## src/rtl/result_window_accum_if.sv

```systemverilog
// Handshake bundle between the datapath, the window accumulator and its consumer.
// The sample side is in_*/input_data/flush; the summary side is out_*/output_data.
interface result_window_accum_if #(
  parameter int DATA_W = 24,
  parameter int SUM_W  = 27,
  parameter int CNT_W  = 4
);
  logic              in_valid;
  logic              in_ready;
  logic [DATA_W-1:0] input_data;
  logic              flush;
  logic              out_valid;
  logic              out_ready;
  logic [SUM_W-1:0]  output_data;
  logic [DATA_W-1:0] out_checksum;
  logic [DATA_W-1:0] out_max;
  logic [CNT_W-1:0]  out_count;

  modport master (
    output in_valid, input_data, flush, out_ready,
    input  in_ready, out_valid, output_data, out_checksum, out_max, out_count
  );

  modport slave (
    input  in_valid, input_data, flush, out_ready,
    output in_ready, out_valid, output_data, out_checksum, out_max, out_count
  );
endinterface

```

## src/rtl/result_window_accum.sv

```systemverilog
// Accumulates sum, XOR checksum and maximum over windows of accepted samples and
// presents each window summary through a valid/ready handshake.
module result_window_accum #(
  parameter int DATA_W = 24,
  parameter int WINDOW = 8,
  parameter int CNT_W  = $clog2(WINDOW + 1),
  parameter int SUM_W  = (WINDOW == 1) ? DATA_W : DATA_W + $clog2(WINDOW)
) (
  input logic                   clk,
  input logic                   rst_n,
  result_window_accum_if.slave  bus
);

  typedef enum logic {ACCUM, HOLD} state_e;

  state_e            state_q, state_d;
  logic              in_ready_q, in_ready_d;
  logic [CNT_W-1:0]  cnt_q, cnt_d;
  logic [SUM_W-1:0]  sum_q, sum_d;
  logic [DATA_W-1:0] xor_q, xor_d;
  logic [DATA_W-1:0] max_q, max_d;

  logic              accept;
  logic              first;
  logic              close;
  logic [CNT_W-1:0]  cnt_inc;

  // The accumulators double as the summary registers: they are frozen in HOLD,
  // and the first sample of the next window reloads them instead of combining.
  always_comb begin
    // NOTE: every signal written here gets a default first so no latch is inferred.
    state_d    = state_q;
    in_ready_d = in_ready_q;
    cnt_d      = cnt_q;
    sum_d      = sum_q;
    xor_d      = xor_q;
    max_d      = max_q;
    accept     = bus.in_valid && in_ready_q;
    first      = (cnt_q == '0);
    cnt_inc    = cnt_q + CNT_W'(1);
    close      = 1'b0;

    case (state_q)
      ACCUM: begin
        in_ready_d = 1'b1;
        if (accept) begin
          cnt_d = cnt_inc;
          if (first) begin
            sum_d = SUM_W'(bus.input_data);
            xor_d = bus.input_data;
            max_d = bus.input_data;
          end else begin
            sum_d = sum_q + SUM_W'(bus.input_data);
            xor_d = xor_q ^ bus.input_data;
            if (bus.input_data > max_q) max_d = bus.input_data;
          end
        end
        // An empty window is never closed: flush needs a held or incoming sample.
        close = (accept && (cnt_inc == CNT_W'(WINDOW))) ||
                (bus.flush && (!first || accept));
        if (close) begin
          state_d    = HOLD;
          in_ready_d = 1'b0;
        end
      end
      HOLD: begin
        if (bus.out_ready) begin
          state_d    = ACCUM;
          in_ready_d = 1'b1;
          cnt_d      = '0;
        end
      end
      default: begin
        state_d    = ACCUM;
        in_ready_d = 1'b0;
        cnt_d      = '0;
      end
    endcase
  end

  always_ff @(posedge clk or negedge rst_n) begin
    if (!rst_n) begin
      state_q    <= ACCUM;
      in_ready_q <= 1'b0;
      cnt_q      <= '0;
      sum_q      <= '0;
      xor_q      <= '0;
      max_q      <= '0;
    end else begin
      // NOTE: non-blocking assignments so every flop samples pre-edge values.
      state_q    <= state_d;
      in_ready_q <= in_ready_d;
      cnt_q      <= cnt_d;
      sum_q      <= sum_d;
      xor_q      <= xor_d;
      max_q      <= max_d;
    end
  end

  assign bus.in_ready     = in_ready_q;
  assign bus.out_valid    = (state_q == HOLD);
  assign bus.output_data  = sum_q;
  assign bus.out_checksum = xor_q;
  assign bus.out_max      = max_q;
  assign bus.out_count    = cnt_q;

endmodule

```

## src/flat_wrapper.sv

```systemverilog
// flat-port wrapper written by rule: the top's interface ports become plain ports
module result_window_accum_flat 
#(
  parameter int DATA_W = 24,
  parameter int WINDOW = 8,
  parameter int CNT_W  = $clog2(WINDOW + 1),
  parameter int SUM_W  = (WINDOW == 1) ? DATA_W : DATA_W + $clog2(WINDOW)
)
  (clk, rst_n, bus_in_valid, bus_input_data, bus_flush, bus_out_ready, bus_in_ready, bus_out_valid, bus_output_data, bus_out_checksum, bus_out_max, bus_out_count);
  result_window_accum_if #(.DATA_W(DATA_W), .SUM_W(SUM_W), .CNT_W(CNT_W)) bus_i ();
  input logic clk;
  input logic rst_n;
  input wire logic [$bits(bus_i.in_valid)-1:0] bus_in_valid;
  input wire logic [$bits(bus_i.input_data)-1:0] bus_input_data;
  input wire logic [$bits(bus_i.flush)-1:0] bus_flush;
  input wire logic [$bits(bus_i.out_ready)-1:0] bus_out_ready;
  output wire logic [$bits(bus_i.in_ready)-1:0] bus_in_ready;
  output wire logic [$bits(bus_i.out_valid)-1:0] bus_out_valid;
  output wire logic [$bits(bus_i.output_data)-1:0] bus_output_data;
  output wire logic [$bits(bus_i.out_checksum)-1:0] bus_out_checksum;
  output wire logic [$bits(bus_i.out_max)-1:0] bus_out_max;
  output wire logic [$bits(bus_i.out_count)-1:0] bus_out_count;
  assign bus_i.in_valid = bus_in_valid;
  assign bus_i.input_data = bus_input_data;
  assign bus_i.flush = bus_flush;
  assign bus_i.out_ready = bus_out_ready;
  assign bus_in_ready = bus_i.in_ready;
  assign bus_out_valid = bus_i.out_valid;
  assign bus_output_data = bus_i.output_data;
  assign bus_out_checksum = bus_i.out_checksum;
  assign bus_out_max = bus_i.out_max;
  assign bus_out_count = bus_i.out_count;
  result_window_accum #(.DATA_W(DATA_W), .WINDOW(WINDOW), .CNT_W(CNT_W), .SUM_W(SUM_W)) u_core (.clk(clk), .rst_n(rst_n), .bus(bus_i));
endmodule
```

## config.mk

```make
export PLATFORM = ihp-sg13g2
export DESIGN_NAME = result_window_accum_flat
export DESIGN_NICKNAME = d
export VERILOG_FILES = /design/src/rtl/result_window_accum_if.sv /design/src/rtl/result_window_accum.sv /design/src/flat_wrapper.sv
export SDC_FILE = /design/constraint.sdc
export NUM_CORES = 1
export LEC_CHECK = 0
export BUFFER_PORTS_ARGS = -buffer_cell sg13g2_buf_1
export CAP_MARGIN = 20
export CORE_AREA = 18 18 187 190
export DETAILED_ROUTE_END_ITERATION = 10
export DIE_AREA = 0 0 205 208
export GPL_TIMING_DRIVEN = 0
export SLEW_MARGIN = 30
export SYNTH_ARGS = -nofsm -noshare
export SYNTH_HDL_FRONTEND = slang
export SYNTH_SLANG_ARGS = --single-unit
```

## constraint.sdc

```tcl
create_clock -name clk -period 5.5 [get_ports clk]
set_input_delay 0.275 -clock clk [delete_from_list [all_inputs] [get_ports clk]]
set_output_delay 0.275 -clock clk [all_outputs]
set_load 0.01 [all_outputs]
```

==> results of run 1 <==
[layout make-up]
type	instances	area, um2
flip-flops and latches	81	3970
fillers	1771	15300
multi-input cells	629	6320
repair buffers	172	1250
plain buffers	85	749
clock inverters	15	81.6
inverters	40	218
clock buffers	17	749
[critical path: cells and delay by family]
family          cells  cell delay (ns)
simple gates        4             0.61
mux                 1             0.23
buf+inv             7             1.08
compound gates      3             0.42
[metal layers]
metal	track usage	share of wire	vias up
Metal5	0	0.0012	-
Metal4	0.00149	0.040	2
Metal3	0.163	0.47	192
Metal2	0.236	0.49	3094
Metal1	-	-	3404
[worst max path at each step]
| stage | from | to | cells past startpoint |
|---|---|---|---|
| finish | bus_input_data[6] | u_core.bus.out_max[2] | 15 |
| detailed placement | bus_input_data[6] | u_core.bus.out_max[17] | 15 |
| global placement | rst_n | u_core.bus.out_checksum[6] | 1 |
| CTS | bus_input_data[6] | u_core.bus.out_max[15] | 15 |
| floorplan | bus_input_data[7] | u_core.bus.output_data[21] | 13 |
| global route | bus_input_data[6] | u_core.bus.out_max[12] | 15 |
[flip-flops by register name, summed over array words and instances, names as in the netlist]
| signal | count |
|---|---|
| u_core.bus.output_data | 27 |
| u_core.bus.out_count | 4 |
| u_core.bus.out_max | 24 |
| u_core.bus.out_checksum | 24 |
| u_core.bus.out_valid | 1 |
| u_core.bus.in_ready | 1 |
[cell families after synthesis]
| group | synth area share |
|---|---|
| buffers and inverters | 0.0859 |
| and+or+nand+nor | 0.255 |
| AOI/OAI and AO/OA | 0.224 |
| DFF | 0.353 |
| xor gates and xnor gates | 0.0258 |
| muxes | 0.0564 |
[placed cells by master, fill, tap and decap left out, types with 11 or more instances in the layout]
cell type          n
sg13g2_o21ai_1    91
sg13g2_buf_1     226
sg13g2_nor2b_1    11
sg13g2_mux2_1     35
sg13g2_and2_1     18
sg13g2_nor3_1     45
sg13g2_buf_2      22
sg13g2_buf_16     16
sg13g2_dfrbpq_1   81
sg13g2_inv_1      55
sg13g2_a21o_1     22
sg13g2_a21oi_1    85
sg13g2_or2_1      15
sg13g2_a221oi_1   36
sg13g2_nand3_1    55
sg13g2_nand2b_1   18
sg13g2_xor2_1     11
sg13g2_nand2_1    52
sg13g2_nor2_1     77
[power by group through the flow]
stage | Clock (uW) | Combinational (uW) | Sequential [uW]
after global placement | 0 | 1620 | 1350
after CTS | 666 | 1720 | 1350
after global routing | 690 | 1900 | 1390
after detailed placement | 0 | 1710 | 1360
final | 658 | 1710 | 1350
after floorplan | 0 | 1080 | 1390
[through the flow]
step | hold slack, ns | power, uW | setup WS (ns) | utilization | area, um2
floorplan | 0.314 | 2460 | 3.63 | - | 11300
global placement | 0.301 | 2970 | 2.90 | 0.418 | 12000
detailed placement | 0.312 | 3070 | 2.72 | 0.436 | 12500
CTS | 0.175 | 3740 | 3.03 | 0.465 | 13300
finish | 0.197 | 3720 | 3.05 | 0.465 | 13300
global route | 0.168 | 3970 | 2.77 | 0.465 | 13300
==> flow_summary.html, run 1 <==
<table>
<tr><th>Metric</th><th>Value</th></tr>
<tr><th colspan="2">Run status</th></tr>
<tr><td>Result of the run</td><td>finished, violations left</td></tr>
<tr><td>Violated checks</td><td>max-fanout violations</td></tr>
<tr><th colspan="2">Clock tree</th></tr>
<tr><td>Hold buffer count at CTS</td><td>0</td></tr>
<tr><td>Clock tree from TritonCTS</td><td>built</td></tr>
<tr><td>Clk Latency, worst-skew pair</td><td>approximately 0.30 ns</td></tr>
<tr><td>Largest buffer count on any clock path</td><td>2</td></tr>
<tr><td>Depth of the CTS H-tree</td><td>4</td></tr>
<tr><td>Cell chosen for the clock root</td><td>sg13g2_buf_8</td></tr>
<tr><td>Clock transition at the register clock pins on the worst setup and hold paths after CTS</td><td>0.03 ns</td></tr>
<tr><td>Gates resized, CTS repair</td><td>0</td></tr>
<tr><td>Number of CTS-inserted buffers</td><td>17</td></tr>
<tr><td># Post-CTS Setup Buffers</td><td>0</td></tr>
<tr><td>TritonCTS Sinks</td><td>between 80 and 90</td></tr>
<tr><th colspan="2">Power</th></tr>
<tr><td>Internal Power</td><td>approximately 2300 uW</td></tr>
<tr><td>P_sw</td><td>1390 uW</td></tr>
<tr><td>Portion of total power attributed to the clock network</td><td>0.177</td></tr>
<tr><td>Sequential share of power</td><td>0.364</td></tr>
<tr><td>Share of total power consumed by net switching</td><td>0.373</td></tr>
<tr><td>Leakage dissipation</td><td>between 1 and 1.5 uW</td></tr>
<tr><td>Combinational cell fraction of total power</td><td>0.460</td></tr>
<tr><td>Peak supply drop</td><td>roughly 4200 uV</td></tr>
<tr><td>Power per standard cell area</td><td>around 280 mW/mm2</td></tr>
<tr><th colspan="2">Worst hold path</th></tr>
<tr><td>Worst hold-check path type</td><td>input port to flip-flop</td></tr>
<tr><td>Start point of the worst min-delay path</td><td>bus_flush</td></tr>
<tr><td>Min-Delay Endpoint</td><td>u_core.bus.out_valid</td></tr>
<tr><td>Hold Crit Depth</td><td>3</td></tr>
<tr><th colspan="2">Synth</th></tr>
<tr><td>Post-Syn Nets</td><td>around 860</td></tr>
<tr><td>Number of register bits inferred by synthesis</td><td>about 80</td></tr>
<tr><td>Top-count cell post-synth</td><td>sg13g2_o21ai_1</td></tr>
<tr><td>Post-synthesis instance total</td><td>approximately 840</td></tr>
<tr><td>Leading cell types by count after synthesis</td><td>91 x sg13g2_o21ai_1, 85 x sg13g2_a21oi_1, 81 x sg13g2_dfrbpq_1</td></tr>
<tr><td>Post-synthesis instance area</td><td>around 0.011 mm2</td></tr>
<tr><td>Yosys warns</td><td>1</td></tr>
<tr><td>Mapped Avg Cell Area</td><td>roughly 13 um2</td></tr>
<tr><td>Share of Yosys cell area claimed by the top area cell type</td><td>0.353</td></tr>
<tr><td>Sequential-to-total area share from yosys stat</td><td>0.353</td></tr>
<tr><td>Cell types with the largest area share after synthesis</td><td>sg13g2_dfrbpq_1 35%, sg13g2_o21ai_1 7.3%, sg13g2_a21oi_1 6.9%</td></tr>
<tr><td>Number of distinct library cells after synthesis</td><td>32</td></tr>
<tr><td>Yosys top cell by area</td><td>sg13g2_dfrbpq_1</td></tr>
<tr><td>Most common flop cell mapped by yosys</td><td>sg13g2_dfrbpq_1</td></tr>
<tr><th colspan="2">Routing</th></tr>
<tr><td>Average detailed-routed wire length per instance</td><td>roughly 30 um</td></tr>
<tr><td>Number of remaining DRC errors</td><td>0</td></tr>
<tr><td>Initial drt markers</td><td>approximately 400</td></tr>
<tr><td>Total vias in the final route</td><td>about 6700</td></tr>
<tr><td>Post-detailed-route via-to-cell ratio</td><td>between 6 and 7</td></tr>
<tr><td>Length of routed wiring on Metal2</td><td>between 15000 and 20000 um</td></tr>
<tr><td>Metal3 layer wire length in the routed design</td><td>approximately 14000 um</td></tr>
<tr><td>Number of detailed-route iterations in the first pass</td><td>5</td></tr>
<tr><td>Final Routed Wirelength</td><td>between 30000 and 40000 um</td></tr>
<tr><td>Metal4 wire length</td><td>1220 um</td></tr>
<tr><td>Antenna Violating Nets Remaining</td><td>0</td></tr>
<tr><th colspan="2">Setup path</th></tr>
<tr><td>Biggest fanout along the worst timing path</td><td>8</td></tr>
<tr><td>Critical Path Source Type</td><td>input port</td></tr>
<tr><td>Series of cell instances along the critical path</td><td>buf_1 &gt; buf_2 &gt; buf_1 &gt; inv_1 &gt; nand2_1 &gt; nand4_1 &gt; nor3_1 &gt; a22oi_1 &gt; o21ai_1 &gt; a221oi_1 &gt; nor4_1 &gt; buf_1 &gt; buf_2 &gt; buf_1 &gt; mux2_1</td></tr>
<tr><td>CP max stage delay</td><td>0.26 ns</td></tr>
<tr><td>Launching point of the worst reg2reg path</td><td>u_core.bus.out_max[6]</td></tr>
<tr><td>Kind of critical path</td><td>input port to flip-flop</td></tr>
<tr><td>Most frequent cell on the critical path</td><td>sg13g2_buf_1</td></tr>
<tr><td>CP max stage cell</td><td>sg13g2_nor3_1</td></tr>
<tr><td>Data arrival time at the worst-slack endpoint</td><td>around 2.6 ns</td></tr>
<tr><td>Nature of the critical path endpoint</td><td>flip-flop</td></tr>
<tr><td>R2r setup slk</td><td>3.20 ns</td></tr>
<tr><td>Required @ worst endpoint</td><td>~5.7 ns</td></tr>
<tr><td>R2R depth</td><td>11</td></tr>
<tr><td>Endpoint of the worst-slack reg-to-reg timing path</td><td>u_core.bus.out_max[2]</td></tr>
<tr><th colspan="2">Global route</th></tr>
<tr><td>Vias in the first global route</td><td>approximately 6700</td></tr>
<tr><td>Number of antenna violations at the first check in global routing</td><td>0</td></tr>
<tr><td>Total track usage</td><td>0.0980</td></tr>
<tr><td>Remaining global-route overflow</td><td>0</td></tr>
<tr><td>Largest net degree at the start of global routing</td><td>17</td></tr>
<tr><td>Global-route wire length before repair</td><td>~47000 um</td></tr>
<tr><th colspan="2">Placement</th></tr>
<tr><td>Port buffer count</td><td>just over 100</td></tr>
<tr><td>Detailed Place HPWL</td><td>24900 um</td></tr>
<tr><td>Inst Count DP</td><td>1007</td></tr>
<tr><td>RePlAce Congestion</td><td>between 0.4 and 0.5</td></tr>
<tr><th colspan="2">Floorplanning</th></tr>
<tr><td>Die Width</td><td>between 200 and 250 um</td></tr>
<tr><td>TAP cells</td><td>0</td></tr>
<tr><td>Die Footprint</td><td>approximately 0.043 mm2</td></tr>
<tr><td>Standard-cell row count</td><td>45</td></tr>
<tr><td>Area inside the core boundary</td><td>roughly 0.029 mm2</td></tr>
<tr><td>Number of top-level pins</td><td>110</td></tr>
<tr><td>Starting utilization of the core area</td><td>0.393</td></tr>
<tr><td>Height of the die</td><td>approximately 210 um</td></tr>
<tr><th colspan="2">STA</th></tr>
<tr><td>RSZ-0062 raised after global routing</td><td>false</td></tr>
<tr><td>Final setup TNS</td><td>0 ns</td></tr>
<tr><td>Worst clock skew</td><td>between 0.005 and 0.006 ns</td></tr>
<tr><td>Setup Viol. Count Final</td><td>0</td></tr>
<tr><td>Relative max-transition margin</td><td>0.865</td></tr>
<tr><td>Crit path time final</td><td>2.45 ns</td></tr>
<tr><td>Final count of pins violating max slew</td><td>0</td></tr>
<tr><td>Hold violation total from the final report</td><td>0</td></tr>
<tr><td>Max Clock Freq</td><td>409 MHz</td></tr>
<tr><td>Slew of the pin with the lowest slew margin</td><td>roughly 0.34 ns</td></tr>
<tr><td>Final cycle utilization of the critical path</td><td>0.445</td></tr>
<tr><td>Number of max-fanout violations in the final report</td><td>1</td></tr>
<tr><th colspan="2">Finish</th></tr>
<tr><td>Nets</td><td>approximately 1100</td></tr>
<tr><td>Fraction of final layout cells sized beyond drive strength 1</td><td>0.0491</td></tr>
<tr><td>Number of diodes added for antenna fixing</td><td>0</td></tr>
<tr><td>Synth-to-Final Area Change</td><td>18.5%</td></tr>
<tr><td>Number of non-filler instances in the completed layout</td><td>~1000</td></tr>
<tr><th colspan="2">Job</th></tr>
<tr><td>Max Cap Viol</td><td>0</td></tr>
</table>
No activity file was read; power rests on OpenSTA's default activity.
==> run 2: changes to the inputs <==
clock period = 2.35 ns   (was 5.5 ns; I/O delays follow)
==> flow_summary.html, run 2 (synthesized netlist as in run 1, its figures left out) <==
<table>
<tr><th>Metric</th><th>Value</th></tr>
<tr><th colspan="2">Global route</th></tr>
<tr><td>Total track usage</td><td>0.0980</td></tr>
<tr><td>Vias in the first global route</td><td>about 6700</td></tr>
<tr><td>Largest net degree at the start of global routing</td><td>17</td></tr>
<tr><td>Remaining global-route overflow</td><td>0</td></tr>
<tr><td>Global-route wire length before repair</td><td>46700 um</td></tr>
<tr><td>Number of antenna violations at the first check in global routing</td><td>0</td></tr>
<tr><th colspan="2">Routing</th></tr>
<tr><td>Length of routed wiring on Metal2</td><td>15000 um</td></tr>
<tr><td>Average detailed-routed wire length per instance</td><td>29.6 um</td></tr>
<tr><td>Final Routed Wirelength</td><td>just over 30000 um</td></tr>
<tr><td>Post-detailed-route via-to-cell ratio</td><td>6.48</td></tr>
<tr><td>Number of detailed-route iterations in the first pass</td><td>5</td></tr>
<tr><td>Metal3 layer wire length in the routed design</td><td>between 10000 and 15000 um</td></tr>
<tr><td>Metal4 wire length</td><td>~1300 um</td></tr>
<tr><td>Initial drt markers</td><td>approximately 380</td></tr>
<tr><td>Total vias in the final route</td><td>between 6000 and 7000</td></tr>
<tr><td>Number of remaining DRC errors</td><td>0</td></tr>
<tr><td>Antenna Violating Nets Remaining</td><td>0</td></tr>
<tr><th colspan="2">Finish</th></tr>
<tr><td>Max FFs per register</td><td>27</td></tr>
<tr><td>Leading cell types in the layout, fill and taps excluded</td><td>223 x sg13g2_buf_1, 91 x sg13g2_o21ai_1, 85 x sg13g2_a21oi_1, 81 x sg13g2_dfrbpq_1, 77 x sg13g2_nor2_1</td></tr>
<tr><td>Fraction of final layout cells sized beyond drive strength 1</td><td>0.0538</td></tr>
<tr><td>Number of diodes added for antenna fixing</td><td>0</td></tr>
<tr><td>Nets</td><td>between 1000 and 1500</td></tr>
<tr><td>Most frequent standard cell in the layout excluding fill and tap cells</td><td>sg13g2_buf_1</td></tr>
<tr><td>Filler cells</td><td>roughly 1800</td></tr>
<tr><td>Synth-to-Final Area Change</td><td>18.7%</td></tr>
<tr><th colspan="2">Floorplanning</th></tr>
<tr><td>Die Footprint</td><td>about 0.043 mm2</td></tr>
<tr><td>Starting utilization of the core area</td><td>0.393</td></tr>
<tr><td>Area inside the core boundary</td><td>around 0.029 mm2</td></tr>
<tr><td>TAP cells</td><td>0</td></tr>
<tr><td>Die Width</td><td>approximately 210 um</td></tr>
<tr><td>Standard-cell row count</td><td>between 40 and 50</td></tr>
<tr><td>Number of top-level pins</td><td>110</td></tr>
<tr><td>Height of the die</td><td>208 um</td></tr>
<tr><th colspan="2">Worst hold path</th></tr>
<tr><td>Worst hold-check path type</td><td>input port to flip-flop</td></tr>
<tr><th colspan="2">Power</th></tr>
<tr><td>Peak supply drop</td><td>9580 uV</td></tr>
<tr><td>Leakage dissipation</td><td>slightly above 1 uW</td></tr>
<tr><td>Combinational cell fraction of total power</td><td>0.460</td></tr>
<tr><td>Power per standard cell area</td><td>~650 mW/mm2</td></tr>
<tr><td>Final Power</td><td>8720 uW</td></tr>
<tr><td>P_sw</td><td>3250 uW</td></tr>
<tr><td>Sequential share of power</td><td>0.363</td></tr>
<tr><td>Internal Power</td><td>between 5000 and 6000 uW</td></tr>
<tr><td>Share of total power consumed by net switching</td><td>0.372</td></tr>
<tr><td>Portion of total power attributed to the clock network</td><td>0.176</td></tr>
<tr><th colspan="2">Setup path</th></tr>
<tr><td>Data arrival time at the worst-slack endpoint</td><td>~2.4 ns</td></tr>
<tr><td>Critical Path Start</td><td>u_core.bus.output_data[7]</td></tr>
<tr><td>Critical Path Source Type</td><td>flip-flop</td></tr>
<tr><td>R2R depth</td><td>15</td></tr>
<tr><td>Most frequent cell on the critical path</td><td>sg13g2_a221oi_1</td></tr>
<tr><td>Endpoint of the worst-slack reg-to-reg timing path</td><td>u_core.bus.output_data[21]</td></tr>
<tr><td>End of the critical path</td><td>u_core.bus.output_data[21]</td></tr>
<tr><td>Series of cell instances along the critical path</td><td>buf_2 &gt; buf_1 &gt; a21o_1 &gt; a221oi_1 &gt; nor3_1 &gt; a221oi_1 &gt; buf_2 &gt; nand3_1 &gt; buf_4 &gt; a221oi_1 &gt; buf_2 &gt; a221oi_1 &gt; nor2_1 &gt; mux2_1 &gt; o21ai_1</td></tr>
<tr><td>Nature of the critical path endpoint</td><td>flip-flop</td></tr>
<tr><td>Launching point of the worst reg2reg path</td><td>u_core.bus.output_data[7]</td></tr>
<tr><td>Required @ worst endpoint</td><td>2.52 ns</td></tr>
<tr><td>Biggest fanout along the worst timing path</td><td>8</td></tr>
<tr><td>CP max stage delay</td><td>approximately 0.30 ns</td></tr>
<tr><td>CP max stage cell</td><td>sg13g2_nor3_1</td></tr>
<tr><td>Kind of critical path</td><td>flip-flop to flip-flop</td></tr>
<tr><td>R2r setup slk</td><td>approximately 0.14 ns</td></tr>
<tr><th colspan="2">Placement</th></tr>
<tr><td>Detailed Place HPWL</td><td>approximately 25000 um</td></tr>
<tr><td>Worst setup slack before clock tree synthesis</td><td>-0.271 ns</td></tr>
<tr><td>Port buffer count</td><td>101</td></tr>
<tr><td>RePlAce Congestion</td><td>0.500</td></tr>
<tr><th colspan="2">STA</th></tr>
<tr><td>Hold violation total from the final report</td><td>0</td></tr>
<tr><td>Setup Viol. Count Final</td><td>0</td></tr>
<tr><td>Relative max-transition margin</td><td>0.870</td></tr>
<tr><td>Crit path time final</td><td>roughly 2.2 ns</td></tr>
<tr><td>Max Clock Freq</td><td>approximately 450 MHz</td></tr>
<tr><td>Final cycle utilization of the critical path</td><td>0.942</td></tr>
<tr><td>RSZ-0062 raised after global routing</td><td>false</td></tr>
<tr><td>Post-Route Hold Slack</td><td>0.0374 ns</td></tr>
<tr><td>Worst clock skew</td><td>between 0.006 and 0.007 ns</td></tr>
<tr><td>Number of max-fanout violations in the final report</td><td>1</td></tr>
<tr><td>Final count of pins violating max slew</td><td>0</td></tr>
<tr><td>Slew of the pin with the lowest slew margin</td><td>0.326 ns</td></tr>
<tr><td>Worst Slack Setup Final</td><td>roughly 0.14 ns</td></tr>
<tr><th colspan="2">Run status</th></tr>
<tr><td>Result of the run</td><td>finished, violations left</td></tr>
<tr><td>Violated checks</td><td>max-fanout violations</td></tr>
<tr><th colspan="2">Clock tree</th></tr>
<tr><td>Clk Latency, worst-skew pair</td><td>0.30 ns</td></tr>
<tr><td>Largest buffer count on any clock path</td><td>2</td></tr>
<tr><td>Hold buffer count at CTS</td><td>0</td></tr>
<tr><td>Clock tree from TritonCTS</td><td>built</td></tr>
<tr><td>Depth of the CTS H-tree</td><td>4</td></tr>
<tr><td>Number of CTS-inserted buffers</td><td>17</td></tr>
<tr><td>TritonCTS Sinks</td><td>between 80 and 90</td></tr>
<tr><td>Clock transition at the register clock pins on the worst setup and hold paths after CTS</td><td>0.03 ns</td></tr>
<tr><td>Cell chosen for the clock root</td><td>sg13g2_buf_8</td></tr>
<tr><th colspan="2">Job</th></tr>
<tr><td>Max Cap Viol</td><td>0</td></tr>
</table>
-- run 2: cell types whose count changed in the layout (fill, tap and decap cells not counted), sizes merged --
cell  delta
buf      +1
-- run 2: area by class of cell --
type,count,area (um2),area share
multi-input combinational,629,6330,0.474
timing repair buffer,173,1260,0.0944
clock buffer,17,749,0.0561
clock inverter,15,81.6,0.00611
sequential,81,3970,0.297
inverter,40,218,0.0163
buffer,85,751,0.0562
-- run 2: power groups by stage --
stage | clock (uW) | sequential [uW] | combinational (uW)
2_1_floorplan | 0 | 3240 | 2520
3_3_place_gp | 0 | 3170 | 3790
3_5_place_dp | 0 | 3190 | 3990
4_1_cts | 1560 | 3170 | 4020
5_1_grt | 1620 | 3250 | 4450
6_report | 1540 | 3170 | 4020
-- run 2: layer usage --
metal | GRT usage | up-vias | part of all wire
Metal4 | 0.00149 | 2 | 0.044
Metal1 | - | 3412 | -
Metal5 | 0 | - | 0
Metal3 | 0.163 | 202 | 0.47
Metal2 | 0.236 | 3119 | 0.49
-- run 2: worst min-delay path by stage --
stage                                     from                    endpoint  slack [ns]  depth (start not counted)
floorplan                                rst_n         u_core.bus.in_ready        0.21                          0
CTS                                  bus_flush        u_core.bus.out_valid        0.02                          3
global placement    u_core.bus.output_data[26]  u_core.bus.output_data[26]        0.30                          2
detailed placement         u_core.bus.in_ready         u_core.bus.in_ready        0.31                          2
global route                bus_input_data[17]      u_core.bus.out_max[17]        0.01                          2
finish                               bus_flush        u_core.bus.out_valid        0.04                          3
-- run 2: worst max-delay path, delay by kind of cell, from the launching register on --
family | cells | cell delay (ns)
AND/OR/NAND/NOR | 3 | 0.42
multiplexers | 1 | 0.14
flip-flops | 1 | 0.18
buffers and inverters | 5 | 0.60
AO/OA/AOI/OAI | 6 | 0.74
-- run 2: timing repair --
item,4_1_cts,5_1_grt
endpoints found under the setup margin,7,18
pin swaps,0,1
resized for setup,1,3
setup buffers,0,1
-- run 2: per-stage QoR --
step | util | std cells | setup TNS (ns) | area, um2
2_1_floorplan | - | 835 | 0 | 11300
3_3_place_gp | 0.418 | 936 | -5.02 | 12000
3_5_place_dp | 0.436 | 1007 | -4.08 | 12500
4_1_cts | 0.466 | 1039 | 0 | 13300
5_1_grt | 0.466 | 1040 | 0 | 13400
6_report | 0.466 | 1040 | 0 | 13400
==> run 3: changes to the inputs <==
SETUP_SLACK_MARGIN = 0.15   (was not set)
==> flow_summary.html, run 3 (synthesized netlist as in run 1, its figures left out) <==
<table>
<tr><th>Metric</th><th>Value</th></tr>
<tr><th colspan="2">Floorplanning</th></tr>
<tr><td>Die Width</td><td>205 um</td></tr>
<tr><td>Die Footprint</td><td>between 0.04 and 0.05 mm2</td></tr>
<tr><td>Number of top-level pins</td><td>between 100 and 150</td></tr>
<tr><td>Starting utilization of the core area</td><td>0.393</td></tr>
<tr><td>Area inside the core boundary</td><td>approximately 0.029 mm2</td></tr>
<tr><td>Standard-cell row count</td><td>45</td></tr>
<tr><td>Height of the die</td><td>between 200 and 250 um</td></tr>
<tr><td>TAP cells</td><td>0</td></tr>
<tr><th colspan="2">STA</th></tr>
<tr><td>Worst Slack Setup Final</td><td>approximately 0.26 ns</td></tr>
<tr><td>Crit path time final</td><td>2.09 ns</td></tr>
<tr><td>Final count of pins violating max slew</td><td>0</td></tr>
<tr><td>RSZ-0062 raised after global routing</td><td>true</td></tr>
<tr><td>Final setup TNS</td><td>0 ns</td></tr>
<tr><td>Final cycle utilization of the critical path</td><td>0.888</td></tr>
<tr><td>Hold violation total from the final report</td><td>0</td></tr>
<tr><td>Slew of the pin with the lowest slew margin</td><td>approximately 0.32 ns</td></tr>
<tr><td>Relative max-transition margin</td><td>0.874</td></tr>
<tr><td>Setup Viol. Count Final</td><td>0</td></tr>
<tr><td>Worst clock skew</td><td>slightly below 0.007 ns</td></tr>
<tr><td>Max Clock Freq</td><td>approximately 480 MHz</td></tr>
<tr><td>Number of max-fanout violations in the final report</td><td>1</td></tr>
<tr><th colspan="2">Clock tree</th></tr>
<tr><td>Largest buffer count on any clock path</td><td>2</td></tr>
<tr><td>Clock transition at the register clock pins on the worst setup and hold paths after CTS</td><td>approximately 0.030 ns</td></tr>
<tr><td>Clk Latency, worst-skew pair</td><td>slightly above 0.3 ns</td></tr>
<tr><td>Number of CTS-inserted buffers</td><td>17</td></tr>
<tr><td>Depth of the CTS H-tree</td><td>4</td></tr>
<tr><td>Cell chosen for the clock root</td><td>sg13g2_buf_8</td></tr>
<tr><td>Clock tree from TritonCTS</td><td>built</td></tr>
<tr><td>TritonCTS Sinks</td><td>81</td></tr>
<tr><th colspan="2">Setup path</th></tr>
<tr><td>Series of cell instances along the critical path</td><td>buf_2 &gt; buf_8 &gt; a21o_1 &gt; a221oi_1 &gt; nor3_2 &gt; a221oi_1 &gt; buf_2 &gt; nand3_1 &gt; buf_4 &gt; a221oi_1 &gt; buf_2 &gt; a221oi_1 &gt; nor2_1 &gt; mux2_1 &gt; o21ai_1</td></tr>
<tr><td>Required @ worst endpoint</td><td>2.52 ns</td></tr>
<tr><td>Data arrival time at the worst-slack endpoint</td><td>around 2.3 ns</td></tr>
<tr><td>Critical Path Start</td><td>u_core.bus.output_data[8]</td></tr>
<tr><td>Endpoint of the worst-slack reg-to-reg timing path</td><td>u_core.bus.output_data[21]</td></tr>
<tr><td>CP max stage cell</td><td>sg13g2_a221oi_1</td></tr>
<tr><td>Nature of the critical path endpoint</td><td>flip-flop</td></tr>
<tr><td>Gate family responsible for the most delay along the worst path</td><td>compound AO/OA/AOI/OAI gates</td></tr>
<tr><td>Biggest fanout along the worst timing path</td><td>8</td></tr>
<tr><td>R2R depth</td><td>15</td></tr>
<tr><td>Kind of critical path</td><td>flip-flop to flip-flop</td></tr>
<tr><td>R2r setup slk</td><td>0.26 ns</td></tr>
<tr><td>Worst Path Buf+Inv</td><td>5</td></tr>
<tr><td>Most frequent cell on the critical path</td><td>sg13g2_a221oi_1</td></tr>
<tr><td>Critical Path Source Type</td><td>flip-flop</td></tr>
<tr><td>Launching point of the worst reg2reg path</td><td>u_core.bus.output_data[8]</td></tr>
<tr><td>CP max stage delay</td><td>roughly 0.18 ns</td></tr>
<tr><th colspan="2">Placement</th></tr>
<tr><td>DP Area</td><td>between 0.01 and 0.015 mm2</td></tr>
<tr><td>Detailed Place HPWL</td><td>24900 um</td></tr>
<tr><td>RePlAce Congestion</td><td>between 0.4 and 0.5</td></tr>
<tr><td>Port buffer count</td><td>between 100 and 150</td></tr>
<tr><td>Worst setup slack before clock tree synthesis</td><td>-0.271 ns</td></tr>
<tr><td>Inst Count DP</td><td>between 1000 and 1500</td></tr>
<tr><th colspan="2">Global route</th></tr>
<tr><td>Number of antenna violations at the first check in global routing</td><td>0</td></tr>
<tr><td>Remaining global-route overflow</td><td>0</td></tr>
<tr><td>Vias in the first global route</td><td>approximately 6700</td></tr>
<tr><td>Total track usage</td><td>0.0981</td></tr>
<tr><td>Largest net degree at the start of global routing</td><td>17</td></tr>
<tr><td>Global-route wire length before repair</td><td>46800 um</td></tr>
<tr><th colspan="2">Power</th></tr>
<tr><td>Leakage dissipation</td><td>between 1 and 1.5 uW</td></tr>
<tr><td>Peak supply drop</td><td>9930 uV</td></tr>
<tr><td>Final Power</td><td>8840 uW</td></tr>
<tr><td>Power per standard cell area</td><td>654 mW/mm2</td></tr>
<tr><th colspan="2">Worst hold path</th></tr>
<tr><td>Worst hold-check path type</td><td>input port to flip-flop</td></tr>
<tr><td>Start point of the worst min-delay path</td><td>bus_flush</td></tr>
<tr><td>Min-Delay Endpoint</td><td>u_core.bus.out_valid</td></tr>
<tr><td>Hold Crit Depth</td><td>3</td></tr>
<tr><th colspan="2">Finish</th></tr>
<tr><td>Filler cells</td><td>about 1800</td></tr>
<tr><td>Number of diodes added for antenna fixing</td><td>0</td></tr>
<tr><td>Synth-to-Final Area Change</td><td>20.1%</td></tr>
<tr><td>Most frequent standard cell in the layout excluding fill and tap cells</td><td>sg13g2_buf_1</td></tr>
<tr><td>Number of non-filler instances in the completed layout</td><td>between 1000 and 1500</td></tr>
<tr><td>Max FFs per register</td><td>27</td></tr>
<tr><td>Nets</td><td>1067</td></tr>
<tr><td>Leading cell types in the layout, fill and taps excluded</td><td>225 x sg13g2_buf_1, 91 x sg13g2_o21ai_1, 85 x sg13g2_a21oi_1, 81 x sg13g2_dfrbpq_1, 77 x sg13g2_nor2_1</td></tr>
<tr><td>Post-route cell area</td><td>roughly 0.014 mm2</td></tr>
<tr><td>Fraction of final layout cells sized beyond drive strength 1</td><td>0.0637</td></tr>
<tr><th colspan="2">Job</th></tr>
<tr><td>Max Cap Viol</td><td>0</td></tr>
<tr><th colspan="2">Routing</th></tr>
<tr><td>Post-detailed-route via-to-cell ratio</td><td>6.45</td></tr>
<tr><td>Initial drt markers</td><td>406</td></tr>
<tr><td>Antenna Violating Nets Remaining</td><td>0</td></tr>
<tr><td>Final Routed Wirelength</td><td>around 31000 um</td></tr>
<tr><td>Total vias in the final route</td><td>6777</td></tr>
<tr><td>Number of detailed-route iterations in the first pass</td><td>5</td></tr>
<tr><td>Number of remaining DRC errors</td><td>0</td></tr>
<tr><td>Average detailed-routed wire length per instance</td><td>29.5 um</td></tr>
<tr><th colspan="2">Run status</th></tr>
<tr><td>Result of the run</td><td>finished, violations left</td></tr>
<tr><td>Violated checks</td><td>max-fanout violations</td></tr>
</table>
## run 3: cell types whose count changed in the layout (fill, tap and decap cells not counted), sizes merged
cell / delta
buf: +11
## run 3: worst max path at each step
stage | endpoint | cells past startpoint | slack (ns)
finish | u_core.bus.output_data[21] | 15 | 0.26
global placement | u_core.bus.out_checksum[6] | 1 | -0.09
global route | u_core.bus.output_data[21] | 15 | 0.11
CTS | u_core.bus.output_data[21] | 15 | 0.16
detailed placement | u_core.bus.out_max[17] | 15 | -0.27
floorplan | u_core.bus.output_data[21] | 13 | 0.54
## run 3: timing repair
action | in CTS | in global routing
gates resized for setup | 3 | 16
setup buffers | 1 | 11
setup endpoints to repair | 17 | 21
pin swaps | 1 | 10
hold buffers | 0 | 0
## run 3: cell type report
class	instances	area [um2]	share of cell area
clock inverter	15	81.6	0.00604
clock buffer	17	749	0.0555
timing repair buffer	184	1400	0.103
sequential	81	3970	0.294
buffer	85	757	0.0560
multi-input combinational	629	6340	0.469
inverter	40	218	0.0161
## run 3: where the power goes
group	internal, uW	switching, uW	total (uW)
clock	1040	503	1540
sequential	2790	376	3170
combinational	1720	2410	4130
total	5550	3290	8840
## run 3: per-stage QoR
step                utilization  hold slack, ns
detailed placement        0.436           0.312
CTS                       0.466          0.0180
floorplan                     -           0.215
finish                    0.471          0.0375
global route              0.471          0.0105
global placement          0.418           0.301
## run 3: worst reg2reg max path, stage delays in order, from the launching register on
cell and delay (ns):
sg13g2_dfrbpq_1 0.17, sg13g2_buf_2 0.08, sg13g2_buf_8 0.08, sg13g2_a21o_1 0.11, sg13g2_a221oi_1 0.18, sg13g2_nor3_2 0.09
sg13g2_a221oi_1 0.15, sg13g2_buf_2 0.12, sg13g2_nand3_1 0.07, sg13g2_buf_4 0.11, sg13g2_a221oi_1 0.15, sg13g2_buf_2 0.15
sg13g2_a221oi_1 0.11, sg13g2_nor2_1 0.10, sg13g2_mux2_1 0.18, sg13g2_o21ai_1 0.09
## run 3: layer usage
metal	share of wire	GRT usage	routed length, um
Metal2	0.50	0.236	15500
Metal3	0.47	0.163	14400
Metal5	0	0	0
Metal4	0.035	0.00149	1070
